### config.mk
export PLATFORM = asap7
export DESIGN_NAME = imm_gen_pipe
export DESIGN_NICKNAME = d
export VERILOG_FILES = /design/src/rtl/imm_gen_pipe.sv
export SDC_FILE = /design/constraint.sdc
export NUM_CORES = 1
export LEC_CHECK = 0
export BUFFER_PORTS_ARGS = -buffer_cell BUFx2_ASAP7_75t_R
export CELL_PAD_IN_SITES_DETAIL_PLACEMENT = 0
export CELL_PAD_IN_SITES_GLOBAL_PLACEMENT = 2
export CORE_UTILIZATION = 35
export CORNER = BC
export CTS_CLUSTER_DIAMETER = 40
export DETAILED_ROUTE_END_ITERATION = 7
export GPL_ROUTABILITY_DRIVEN = 0
export GPL_TIMING_DRIVEN = 0
export PLACE_DENSITY = 0.75
export SLEW_MARGIN = 20
export SYNTH_ARGS = -nofsm -noshare
export SYNTH_HDL_FRONTEND = slang
export SYNTH_SLANG_ARGS = --single-unit
### constraint.sdc
# times in ps, capacitances in fF
create_clock -name Clk -period 190 [get_ports Clk]
set_clock_uncertainty 5 [all_clocks]
set_input_delay 9.5 -clock Clk [delete_from_list [all_inputs] [get_ports Clk]]
set_output_delay 9.5 -clock Clk [all_outputs]
set_load 5 [all_outputs]
### src/rtl/imm_gen_pipe.sv
// RISC-V immediate generator behind a 2-entry result FIFO (head + skid register).
// Define IMMGEN_ZICSR_EN to decode csrr*i encodings as Fmt=CSR with a 5-bit zero-extended uimm.
module imm_gen_pipe #(
  parameter int unsigned XLEN  = 32,
  parameter int unsigned TAG_W = 5
) (
  input  logic             Clk,
  input  logic             Rst_n,
  input  logic             Flush,
  input  logic             InValid,
  output logic             InReady,
  input  logic [31:0]      Ins,
  input  logic [TAG_W-1:0] InTag,
  output logic             OutValid,
  input  logic             OutReady,
  output logic [XLEN-1:0]  Immediate,
  output logic [2:0]       Fmt,
  output logic             Illegal,
  output logic [TAG_W-1:0] OutTag
);

  localparam logic [2:0] FMT_NONE = 3'd0;
  localparam logic [2:0] FMT_I    = 3'd1;
  localparam logic [2:0] FMT_ISH  = 3'd2;
  localparam logic [2:0] FMT_S    = 3'd3;
  localparam logic [2:0] FMT_B    = 3'd4;
  localparam logic [2:0] FMT_U    = 3'd5;
  localparam logic [2:0] FMT_J    = 3'd6;
`ifdef IMMGEN_ZICSR_EN
  localparam logic [2:0] FMT_CSR  = 3'd7;
`endif

  logic [6:0]      w_opc;
  logic [2:0]      w_f3;
  logic            w_is_shift;
  logic [XLEN-1:0] w_imm_i;
  logic [XLEN-1:0] w_imm_s;
  logic [XLEN-1:0] w_imm_b;
  logic [XLEN-1:0] w_imm_u;
  logic [XLEN-1:0] w_imm_j;
  logic [XLEN-1:0] w_imm_sh;
  logic [XLEN-1:0] w_imm_sh5;
  logic [XLEN-1:0] w_dec_imm;
  logic [2:0]      w_dec_fmt;
  logic            w_dec_ill;

  assign w_opc      = Ins[6:0];
  assign w_f3       = Ins[14:12];
  assign w_is_shift = (w_f3 == 3'b001) || (w_f3 == 3'b101);
  assign w_imm_i    = {{(XLEN-12){Ins[31]}}, Ins[31:20]};
  assign w_imm_s    = {{(XLEN-12){Ins[31]}}, Ins[31:25], Ins[11:7]};
  assign w_imm_b    = {{(XLEN-13){Ins[31]}}, Ins[31], Ins[7], Ins[30:25], Ins[11:8], 1'b0};
  assign w_imm_u    = {{(XLEN-32){Ins[31]}}, Ins[31:12], 12'b0};
  assign w_imm_j    = {{(XLEN-21){Ins[31]}}, Ins[31], Ins[19:12], Ins[20], Ins[30:21], 1'b0};
  assign w_imm_sh5  = XLEN'(Ins[24:20]);
  assign w_imm_sh   = (XLEN == 64) ? XLEN'(Ins[25:20]) : w_imm_sh5;

  // Opcode decode; every path lands on a defined format
  always_comb begin
    w_dec_imm = '0;
    w_dec_fmt = FMT_NONE;
    w_dec_ill = 1'b0;
    if (Ins[1:0] != 2'b11) begin
      w_dec_ill = 1'b1;
    end else begin
      case (w_opc)
        7'b0000011, 7'b0001111, 7'b1100111: begin
          w_dec_imm = w_imm_i;
          w_dec_fmt = FMT_I;
        end
        7'b1110011: begin
`ifdef IMMGEN_ZICSR_EN
          if (w_f3[2] && (w_f3[1:0] != 2'b00)) begin
            w_dec_imm = XLEN'(Ins[19:15]);
            w_dec_fmt = FMT_CSR;
          end else begin
            w_dec_imm = w_imm_i;
            w_dec_fmt = FMT_I;
          end
`else
          w_dec_imm = w_imm_i;
          w_dec_fmt = FMT_I;
`endif
        end
        7'b0010011: begin
          if (w_is_shift) begin
            w_dec_imm = w_imm_sh;
            w_dec_fmt = FMT_ISH;
          end else begin
            w_dec_imm = w_imm_i;
            w_dec_fmt = FMT_I;
          end
        end
        7'b0011011: begin
          if (XLEN == 64) begin
            if (w_is_shift) begin
              w_dec_imm = w_imm_sh5;
              w_dec_fmt = FMT_ISH;
            end else begin
              w_dec_imm = w_imm_i;
              w_dec_fmt = FMT_I;
            end
          end else begin
            w_dec_ill = 1'b1;
          end
        end
        7'b0100011: begin
          w_dec_imm = w_imm_s;
          w_dec_fmt = FMT_S;
        end
        7'b1100011: begin
          w_dec_imm = w_imm_b;
          w_dec_fmt = FMT_B;
        end
        7'b0010111, 7'b0110111: begin
          w_dec_imm = w_imm_u;
          w_dec_fmt = FMT_U;
        end
        7'b1101111: begin
          w_dec_imm = w_imm_j;
          w_dec_fmt = FMT_J;
        end
        7'b0110011, 7'b0111011: begin
          w_dec_fmt = FMT_NONE;
        end
        default: begin
          w_dec_ill = 1'b1;
        end
      endcase
    end
  end

  // Head entry drives the outputs directly; skid holds the second entry
  logic [1:0]       r_count;
  logic             r_in_ready;
  logic             r_out_valid;
  logic [XLEN-1:0]  r_imm;
  logic [2:0]       r_fmt;
  logic             r_ill;
  logic [TAG_W-1:0] r_tag;
  logic [XLEN-1:0]  r_sk_imm;
  logic [2:0]       r_sk_fmt;
  logic             r_sk_ill;
  logic [TAG_W-1:0] r_sk_tag;

  logic       w_push;
  logic       w_pop;
  logic [1:0] w_count_nxt;

  assign w_push      = InValid & r_in_ready;
  assign w_pop       = r_out_valid & OutReady;
  assign w_count_nxt = r_count + 2'(w_push) - 2'(w_pop);

  always_ff @(posedge Clk or negedge Rst_n) begin
    if (!Rst_n) begin
      r_count     <= 2'd0;
      r_in_ready  <= 1'b1;
      r_out_valid <= 1'b0;
      r_imm       <= '0;
      r_fmt       <= FMT_NONE;
      r_ill       <= 1'b0;
      r_tag       <= '0;
      r_sk_imm    <= '0;
      r_sk_fmt    <= FMT_NONE;
      r_sk_ill    <= 1'b0;
      r_sk_tag    <= '0;
    end else if (Flush) begin
      r_count     <= 2'd0;
      r_in_ready  <= 1'b1;
      r_out_valid <= 1'b0;
    end else begin
      if (w_pop && (r_count == 2'd2)) begin
        r_imm <= r_sk_imm;
        r_fmt <= r_sk_fmt;
        r_ill <= r_sk_ill;
        r_tag <= r_sk_tag;
      end else if (w_push && ((r_count == 2'd0) || w_pop)) begin
        r_imm <= w_dec_imm;
        r_fmt <= w_dec_fmt;
        r_ill <= w_dec_ill;
        r_tag <= InTag;
      end
      if (w_push && !w_pop && (r_count == 2'd1)) begin
        r_sk_imm <= w_dec_imm;
        r_sk_fmt <= w_dec_fmt;
        r_sk_ill <= w_dec_ill;
        r_sk_tag <= InTag;
      end
      r_count     <= w_count_nxt;
      r_out_valid <= (w_count_nxt != 2'd0);
      r_in_ready  <= (w_count_nxt != 2'd2);
    end
  end

  assign InReady   = r_in_ready;
  assign OutValid  = r_out_valid;
  assign Immediate = r_imm;
  assign Fmt       = r_fmt;
  assign Illegal   = r_ill;
  assign OutTag    = r_tag;

endmodule

==> results.yml, run 1 <==
yosys:
  async_flop_share_pct: 100
  synth-simple-area-share_pct: 18.0
  netlist_area_um2: 73.0
  synth_comb_area_leader: "compound AO/OA/AOI/OAI gates"
  synth-seq-area-share_pct: 44.7
  synth_cells: 519
  synth-xor-area-share_pct: 0.440
  synth-compound-area-share_pct: 26.6
  synth_cell_types: 41
  synth_seq_cells: 86
  synth_flop_cell: "DFFASRHQNx1"
  synth-adder-area-share_pct: 0
  yosys_warnings: 1
  syn_area_per_cell_um2: 0.141
setup_path:
  crit_required_ps: 219
  crit_fanout: 6
  critical_path.cell_chain: "BUFx3 > INVx3 > AND2x4 > OR5x1 > BUFx6f > BUFx12f > BUFx12f > AOI22x1"
  critPathCaptureType: "flip-flop"
  critical_path_class: "reg2reg"
  critPathMaxStageDelay_ps: 48
  crit_path_top_delay_cell: "DFFASRHQNx1"
  cp_common_cell: "BUFx12f"
  arrival_ps: 234
  critical_path_buf_inv_count: 5
  start_kind: "flip-flop"
  cp_top_family: "buffers and inverters"
cts:
  cts_tree: "done"
  cts_root_buffer: "BUFx4"
  htreeDepth: 3
  clock_latency_ps: 49
  cts_made_buffers: 9
  clk_pin_slew_worst_paths_ps: 21
  clockBufferDepth: 2
  clkSinkCount: 86
timing:
  grt_setup_unrepaired: "true"
  setup_violations: 73
  fin_crit_sh_pct: 108
  fin_ws_ps: -14.6
  hold_viol: 0
  tightest_slew_ps: 80.3
  max-slew-margin-rel_pct: 74.9
  holdWs_ps: 3.21
  finalMaxSlewViolations: 0
  min_period_ps: 205
  clock.fmax_mhz: 4890
global_routing:
  track_usage_pct: 8.94
  grt_pass1_vias: 5597
  grt_overflow: 0
  grt_pass1_wl_um: 2980
  grt_max_degree: 87
route:
  wl_per_cell_um: 2.17
  wl_m4_um: 147
  drtIter0Drc: 141
  ant_nets: 0
  highest_layer: "M5"
  m2_length_um: 806
  detail_route.vias_per_cell: 6.65
  wl_um: 2010
  drc: 0
  via_count: 6166
  m3_length_um: 1000
  drt_first_pass_iters: 4
final_layout:
  antenna_cells: 0
  syn_to_final_growth_pct: 38.3
  drive_above_1_share_pct: 45.8
  nets: 858
run_status:
  status: "complete, but fails checks"
  violations: "setup timing"
power_and_ir_drop:
  power-per-cell-area_nw_per_um2: 37100
  peakVddDrop_mv: 8.02
  p_leak_nw: 58.7
  power_mw: 3.75
place:
  hpwl_um: 1350
  port_buffers: 79
die:
  rows: 53
  core_um2: 206
  top_level_ports: 85
  die_h_um: 16.4
  start_util_pct: 35.5
  die_w_um: 16.4
  fp.dieArea_um2: 270
hold_path:
  min_path_type: "in2reg"
run:
  max_cap_viol_count: 0
## synth_stat cells, drive strengths merged (3+ instances only)
master / n / share of area (%)
AND4: 9 / 1.3
DFFASRHQN: 86 / 45
INV: 84 / 5.1
OA211: 37 / 5.9
AOI22: 5 / 1.0
AOI21: 12 / 1.9
AOI221: 6 / 1.7
NAND2: 41 / 4.9
OR4: 5 / 0.70
NOR2: 11 / 1.4
AO32: 3 / 0.48
BUF: 40 / 5.2
OA21: 16 / 2.2
AO21: 55 / 6.6
AO221: 3 / 0.62
OR3: 34 / 4.1
OA22: 20 / 4.0
AND3: 12 / 1.4
AND2: 20 / 2.5
## where the power goes
part           switching (mW)  internal, mW  leakage (nW)  total [mW]
registers               0.209          1.15          10.0        1.36
logic                   0.966         0.983          47.3        1.95
clock network           0.250         0.192          1.35       0.443
total                    1.43          2.32          58.7        3.75
## logic make-up after synthesis
family / Yosys count
and+or+nand+nor: 140
AOI/OAI and AO/OA: 166
DFF: 86
other: 1
xor gates and xnor gates: 2
buffers and inverters: 124
## final timing paths
check	startpoint	end	slack, ps	depth (start not counted)
hold / removal	Ins[26]	Immediate[26]	3	4
setup / recovery	OutValid	r_sk_imm[11]	-15	8
setup reg to reg	OutValid	r_sk_imm[11]	-15	8
max in group asynchronous	Rst_n	r_sk_imm[7]	95	7
hold reg to reg	OutTag[1]	OutTag[1]	34	1
min in group asynchronous	Rst_n	InReady	4	6
## cells in the final DEF (no fill, tap or decap), drive strengths merged
cell type / instances
AND2: 20
AND3: 12
AND4: 9
AND5: 1
AO21: 55
AO22: 1
AO221: 3
AO31: 2
AO32: 3
AOI21: 12
AOI211: 2
AOI22: 5
AOI221: 6
BUF: 252
DFFASRHQN: 86
INV: 88
NAND2: 41
NAND3: 1
NOR2: 11
NOR3: 2
OA21: 16
OA211: 37
OA22: 20
OA31: 2
OAI21: 1
OAI22: 2
OR2: 2
OR3: 34
OR4: 5
OR5: 2
TIEHI: 86
XNOR2: 2
## sequential cells by signal, summed over array words and instances, names as in the netlist
signal,cells
r_sk_tag,5
r_sk_imm,32
r_count,2
r_sk_fmt,3
OutTag,5
OutValid,1
r_sk_ill,1
Immediate,32
InReady,1
Fmt,3
Illegal,1
## worst reg2reg max path, stage by stage, from the launching register on
cell         delay, ps
DFFASRHQNx1         48
BUFx3               17
INVx3                7
AND2x4              15
OR5x1               35
BUFx6f              21
BUFx12f             16
BUFx12f             15
AOI22x1             10
## layout make-up
type	instances	area [um^2]
tie cells	86	3.76
plain buffers	38	5.22
flip-flops and latches	86	32.6
clock buffers	12	1.40
inverters	84	3.75
fillers	1124	105
clock inverters	4	0.335
repair buffers	202	16.8
multi-input cells	309	34.0
well taps	106	3.09
## what timing repair did
| item | in CTS | in global routing |
|---|---|---|
| setup buffers | 18 | 7 |
| gates cloned | 5 | 4 |
| setup endpoints to repair | 82 | 82 |
| gates resized for setup | 41 | 23 |
| hold buffers | 84 | 4 |
| pin swaps | 12 | 8 |
| endpoints found under the hold margin | 100 | 43 |
## routing by layer
| layer | up-vias | GRT usage (%) |
|---|---|---|
| M7 | - | 0 |
| M6 | 0 | 0 |
| M5 | 0 | 2.10 |
| M4 | 56 | 2.02 |
| M3 | 360 | 18.3 |
| M2 | 3458 | 21.1 |
| M1 | 2292 | - |
## metrics by stage
stage	util (%)	TNS, ps	instance area, um^2	setup slack [ps]	cells
3_5_place_dp	42.0	-1019	86.4	-30.7	789
2_1_floorplan	-	-260	77.5	-14.2	604
6_report	49.1	-627	101	-14.6	927
4_1_cts	47.8	-512	98.2	-12.5	911
5_1_grt	49.1	-900	101	-18.5	927
3_3_place_gp	42.0	-929	86.4	-29.9	789
No activity file was read; power rests on OpenSTA's default activity.
==> run 2: changes to the inputs <==
Settings changed: PLACE_DENSITY 0.75 to 0.88.
==> results.yml, run 2 (synthesis gave the netlist of run 1 again) <==
power_and_ir_drop:
  peakVddDrop_mv: 7.72
  clockPowerShare_pct: 12.6
  power_mw: 3.78
  combPwrFrac_pct: 51.4
  intPower_mw: 2.38
  power-per-cell-area_nw_per_um2: 37400
  switching_share_pct: 37.2
  power.share.sequential_pct: 36.0
  power.switching_mw: 1.41
  p_leak_nw: 59.4
final_layout:
  drive_above_1_share_pct: 45.5
  syn_to_final_growth_pct: 38.6
  fin_util_pct: 49.2
  layout_commonest_cell: "BUFx2"
  nets: 857
  layout_common_cells: "172 x BUFx2, 86 x DFFASRHQNx1, 86 x TIEHIx1, 79 x INVx1, 55 x AO21x1"
  antenna_cells: 0
  finish.instance_area_um2: 101
  n_fill_cell: 1147
setup_path:
  rr_endpoint: "Immediate[10]"
  r2r_cells: 8
  start_kind: "flip-flop"
  cp-endpoint: "Immediate[10]"
  crit_fanout: 7
  critical_path.reg2reg.startpoint: "r_count[0]"
  crit_required_ps: 230
  arrival_ps: 245
  r2r_slack_ps: -15
  critical_path_class: "reg2reg"
  critPathCaptureType: "flip-flop"
  crit_start: "r_count[0]"
route:
  drtIter0Drc: 131
  ant_nets: 0
  via_count: 6127
  drt_first_pass_iters: 4
  wl_per_cell_um: 2.07
  detail_route.vias_per_cell: 6.62
  drc: 0
  wl_um: 1910
die:
  die_h_um: 16.4
  top_level_ports: 85
  core_um2: 206
  die_w_um: 16.4
  fp.dieArea_um2: 270
  start_util_pct: 35.5
  rows: 53
cts:
  clk_pin_slew_worst_paths_ps: 19
  clockBufferDepth: 2
  clock_latency_ps: 49
  cts_root_buffer: "BUFx4"
  cts_made_buffers: 9
  htreeDepth: 3
  clkSinkCount: 86
  cts_tree: "done"
timing:
  tightest_slew_ps: 89.1
  max-slew-margin-rel_pct: 72.2
  min_period_ps: 205
  holdWs_ps: 1.58
  fin_crit_sh_pct: 108
  setup_violations: 76
  finalMaxSlewViolations: 0
  clock.fmax_mhz: 4870
  fin_ws_ps: -15.4
  hold_viol: 0
  grt_setup_unrepaired: "true"
place:
  place_ws_ps: -28.7
  hpwl_um: 1320
  placed_area_um2: 86.4
  port_buffers: 79
global_routing:
  grt_overflow: 0
  track_usage_pct: 8.46
  grt_pass1_wl_um: 2890
  grt_pass1_vias: 5808
  grt_max_degree: 87
run_status:
  violations: "setup timing"
  status: "complete, but fails checks"
run:
  max_cap_viol_count: 0
hold_path:
  min_path_type: "in2reg"
==> run 2: cell count changes in the layout (fill, tap and decap cells not counted), sizes merged <==
cell,previous run,this run
BUF,252,254
AO31,2,1
INV,88,85
==> run 2: area by class of cell <==
cell class	instances	area (um^2)	share of cell area, %
Buffer	38	5.28	5.22
Inverter	84	3.75	3.71
Tap cell	106	3.09	3.06
Timing Repair Buffer	202	17.1	16.9
Clock inverter	1	0.102	0.101
Sequential cell	86	32.6	32.2
Multi-Input combinational cell	308	33.7	33.3
Clock buffer	14	1.81	1.79
Tie cell	86	3.76	3.72
==> run 2: layer usage <==
metal	vias to the layer above	global-route usage [%]	wire, um
M1	2286	-	-
M3	395	17.2	963
M4	79	2.29	170
M2	3367	19.4	714
M5	0	2.39	65
M7	-	0	0
M6	0	0	0
==> run 2: worst min-delay path by stage <==
stage,slack [ps],to,depth (start not counted),startpoint
floorplan,-21,InReady,0,Rst_n
global placement,22,r_sk_tag[3],2,InTag[3]
detailed placement,22,r_sk_tag[2],2,InTag[2]
CTS,0.2,Immediate[30],4,Ins[30]
global route,0.2,Immediate[15],4,Ins[15]
finish,2,OutValid,4,Flush
==> run 2: critical path: stages (launching register included) <==
cell and delay, ps:
DFFASRHQNx1 41, BUFx3 17, INVx2 6, OR4x1 30, BUFx3 18, BUFx6f 17, BUFx6f 17, OR3x1 20
OA211x2 27
==> run 2: what timing repair did <==
action | in CTS | in global routing
gates cloned | 2 | 4
hold buffers | 81 | 6
gates resized for setup | 32 | 41
setup buffers | 18 | 12
pin swaps | 13 | 25
endpoints found under the hold margin | 93 | 26
endpoints found under the setup margin | 82 | 80
==> run 2: power groups by stage <==
stage / sequential (mW) / clock, mW / combinational, mW
2_1_floorplan: 1.35 / 0 / 1.35
3_3_place_gp: 1.38 / 0 / 1.67
3_5_place_dp: 1.38 / 0 / 1.68
4_1_cts: 1.36 / 0.482 / 1.84
5_1_grt: 1.38 / 0.500 / 2.02
6_report: 1.36 / 0.477 / 1.94
==> run 2: per-stage QoR <==
step,TNS [ps],std cells
2_1_floorplan,-260,604
3_3_place_gp,-883,789
3_5_place_dp,-975,789
4_1_cts,-757,904
5_1_grt,-963,925
6_report,-701,925
==> run 3: changes to the inputs <==
Settings changed: CORE_UTILIZATION 35 to 39, PLACE_DENSITY 0.88 to default, PLACE_DENSITY_LB_ADDON from default to 0.1.
Clock period 190 ps to 230 ps, I/O delays scaled along.
==> results.yml, run 3 (synthesis gave the netlist of run 1 again) <==
final_layout:
  antenna_cells: 0
  layout_common_cells: "187 x BUFx2, 86 x DFFASRHQNx1, 86 x TIEHIx1, 81 x INVx1, 55 x AO21x1"
  n_fill_cell: 1020
  syn_to_final_growth_pct: 30.3
  multiInputGateArea_um2: 32.8
  layout_commonest_cell: "BUFx2"
  layout.cells.non_filler: 892
  register_area_um2: 32.6
  fin_util_pct: 51.8
  drive_above_1_share_pct: 42.8
  nets: 829
global_routing:
  grt_use_m3_pct: 18.1
  grt.m2_usage_pct: 21.8
  grt_overflow: 0
  track_usage_pct: 9.15
  grt.m4_usage_pct: 2.52
  grt_pass1_wl_um: 2850
  grt_pass1_vias: 5574
  grt-busiest-layer: "M2"
  grt_max_degree: 87
cts:
  cts_made_buffers: 9
  cts_tree: "done"
  clk_pin_slew_worst_paths_ps: 21
  clkSinkCount: 86
  htreeDepth: 3
  clockBufferDepth: 2
  cts_root_buffer: "BUFx4"
  clock_latency_ps: 49
setup_path:
  crit_required_ps: 262
  cp_common_cell: "BUFx3"
  critical_path_class: "reg2reg"
  start_kind: "flip-flop"
  critical_path.cell_chain: "INVx2 > NAND2x1 > OR5x1 > BUFx3 > BUFx3 > AND2x2 > AOI21x1"
  crit_fanout: 10
  critPathMaxStageDelay_ps: 54
  critical_path_buf_inv_count: 3
  critPathCaptureType: "flip-flop"
  cp_top_family: "simple AND/OR/NAND/NOR gates"
  arrival_ps: 254
  crit_path_top_delay_cell: "DFFASRHQNx1"
die:
  die_w_um: 15.7
  fp.dieArea_um2: 246
  top_level_ports: 85
  die_h_um: 15.7
  core_um2: 184
  rows: 50
  start_util_pct: 39.7
route:
  wl_um: 1830
  drtIter0Drc: 137
  detail_route.vias_per_cell: 6.72
  drt_first_pass_iters: 4
  wl_per_cell_um: 2.05
  ant_nets: 0
  drc: 0
  via_count: 5990
timing:
  fin_crit_sh_pct: 96.5
  min_period_ps: 222
  clock.fmax_mhz: 4510
  grt_setup_unrepaired: "false"
  hold_viol: 0
  finalMaxSlewViolations: 0
  tightest_slew_ps: 68.4
  max-slew-margin-rel_pct: 78.6
  setup_violations: 0
place:
  dp.cells: 783
  port_buffers: 79
  hpwl_um: 1290
hold_path:
  min_path_type: "in2reg"
power_and_ir_drop:
  peakVddDrop_mv: 5.66
  power-per-cell-area_nw_per_um2: 31300
  p_leak_nw: 48.7
run_status:
  status: "complete, no violations"
run:
  max_cap_viol_count: 0
==> run 3: per-layer routing <==
metal  wire length (um)  up-vias
M1                    -     2231
M4                  158       57
M6                    0        0
M3                  887      364
M7                    0        -
M5                   48        0
M2                  733     3338
==> run 3: final timing paths <==
path                            slack (ps)  cells past startpoint      start           end
worst min-delay path                     2                      5     Ins[7]  r_sk_imm[11]
worst max register to register           8                      7    InReady   r_sk_imm[4]
min in group asynchronous               10                      6      Rst_n        Fmt[2]
max in group asynchronous              176                      6      Rst_n  r_sk_imm[28]
worst min register to register          34                      1  OutTag[2]     OutTag[2]
worst max-delay path                     8                      7    InReady   r_sk_imm[4]
==> run 3: what timing repair did <==
item,CTS,global route
setup buffers,2,1
resized for setup,0,3
hold buffers,78,10
endpoints found under the setup margin,13,19
hold endpoints to repair,88,92
==> run 3: area by class of cell <==
cell class                      instances  share of cell area [%]
Buffer                                 40                    4.02
Clock buffer                           14                    2.02
Clock inverter                          2                   0.429
Inverter                               84                    3.91
Multi-Input combinational cell        308                    34.5
Sequential cell                        86                    34.3
Tap cell                              100                    3.07
Tie cell                               86                    3.96
Timing Repair Buffer                  172                    13.8
==> run 3: through the flow <==
stage	hold WS, ps	area (um^2)	TNS, ps	power [mW]	worst slack [ps]
after global placement	23.3	85.4	0	2.48	1.93
after detailed placement	23.5	85.4	-1.27	2.49	-0.790
after floorplan	-19.3	76.7	0	2.20	13.8
after global routing	0.0477	95.1	0	3.07	0.963
final	2.08	95.1	0	2.97	8.03
after CTS	0.132	93.6	0	2.97	0.267
==> run 3: report_power, final <==
group          switching, mW  internal [mW]  leakage (nW)
combinational          0.750          0.685          36.8
clock                  0.205          0.223          1.80
sequential             0.161          0.947          10.0
==> run 3: worst min-delay path, stage by stage <==
cell	delay [ps]
BUFx2	12
AO21x1	15
AND3x1	14
NOR2x1	8
AOI22x1	8
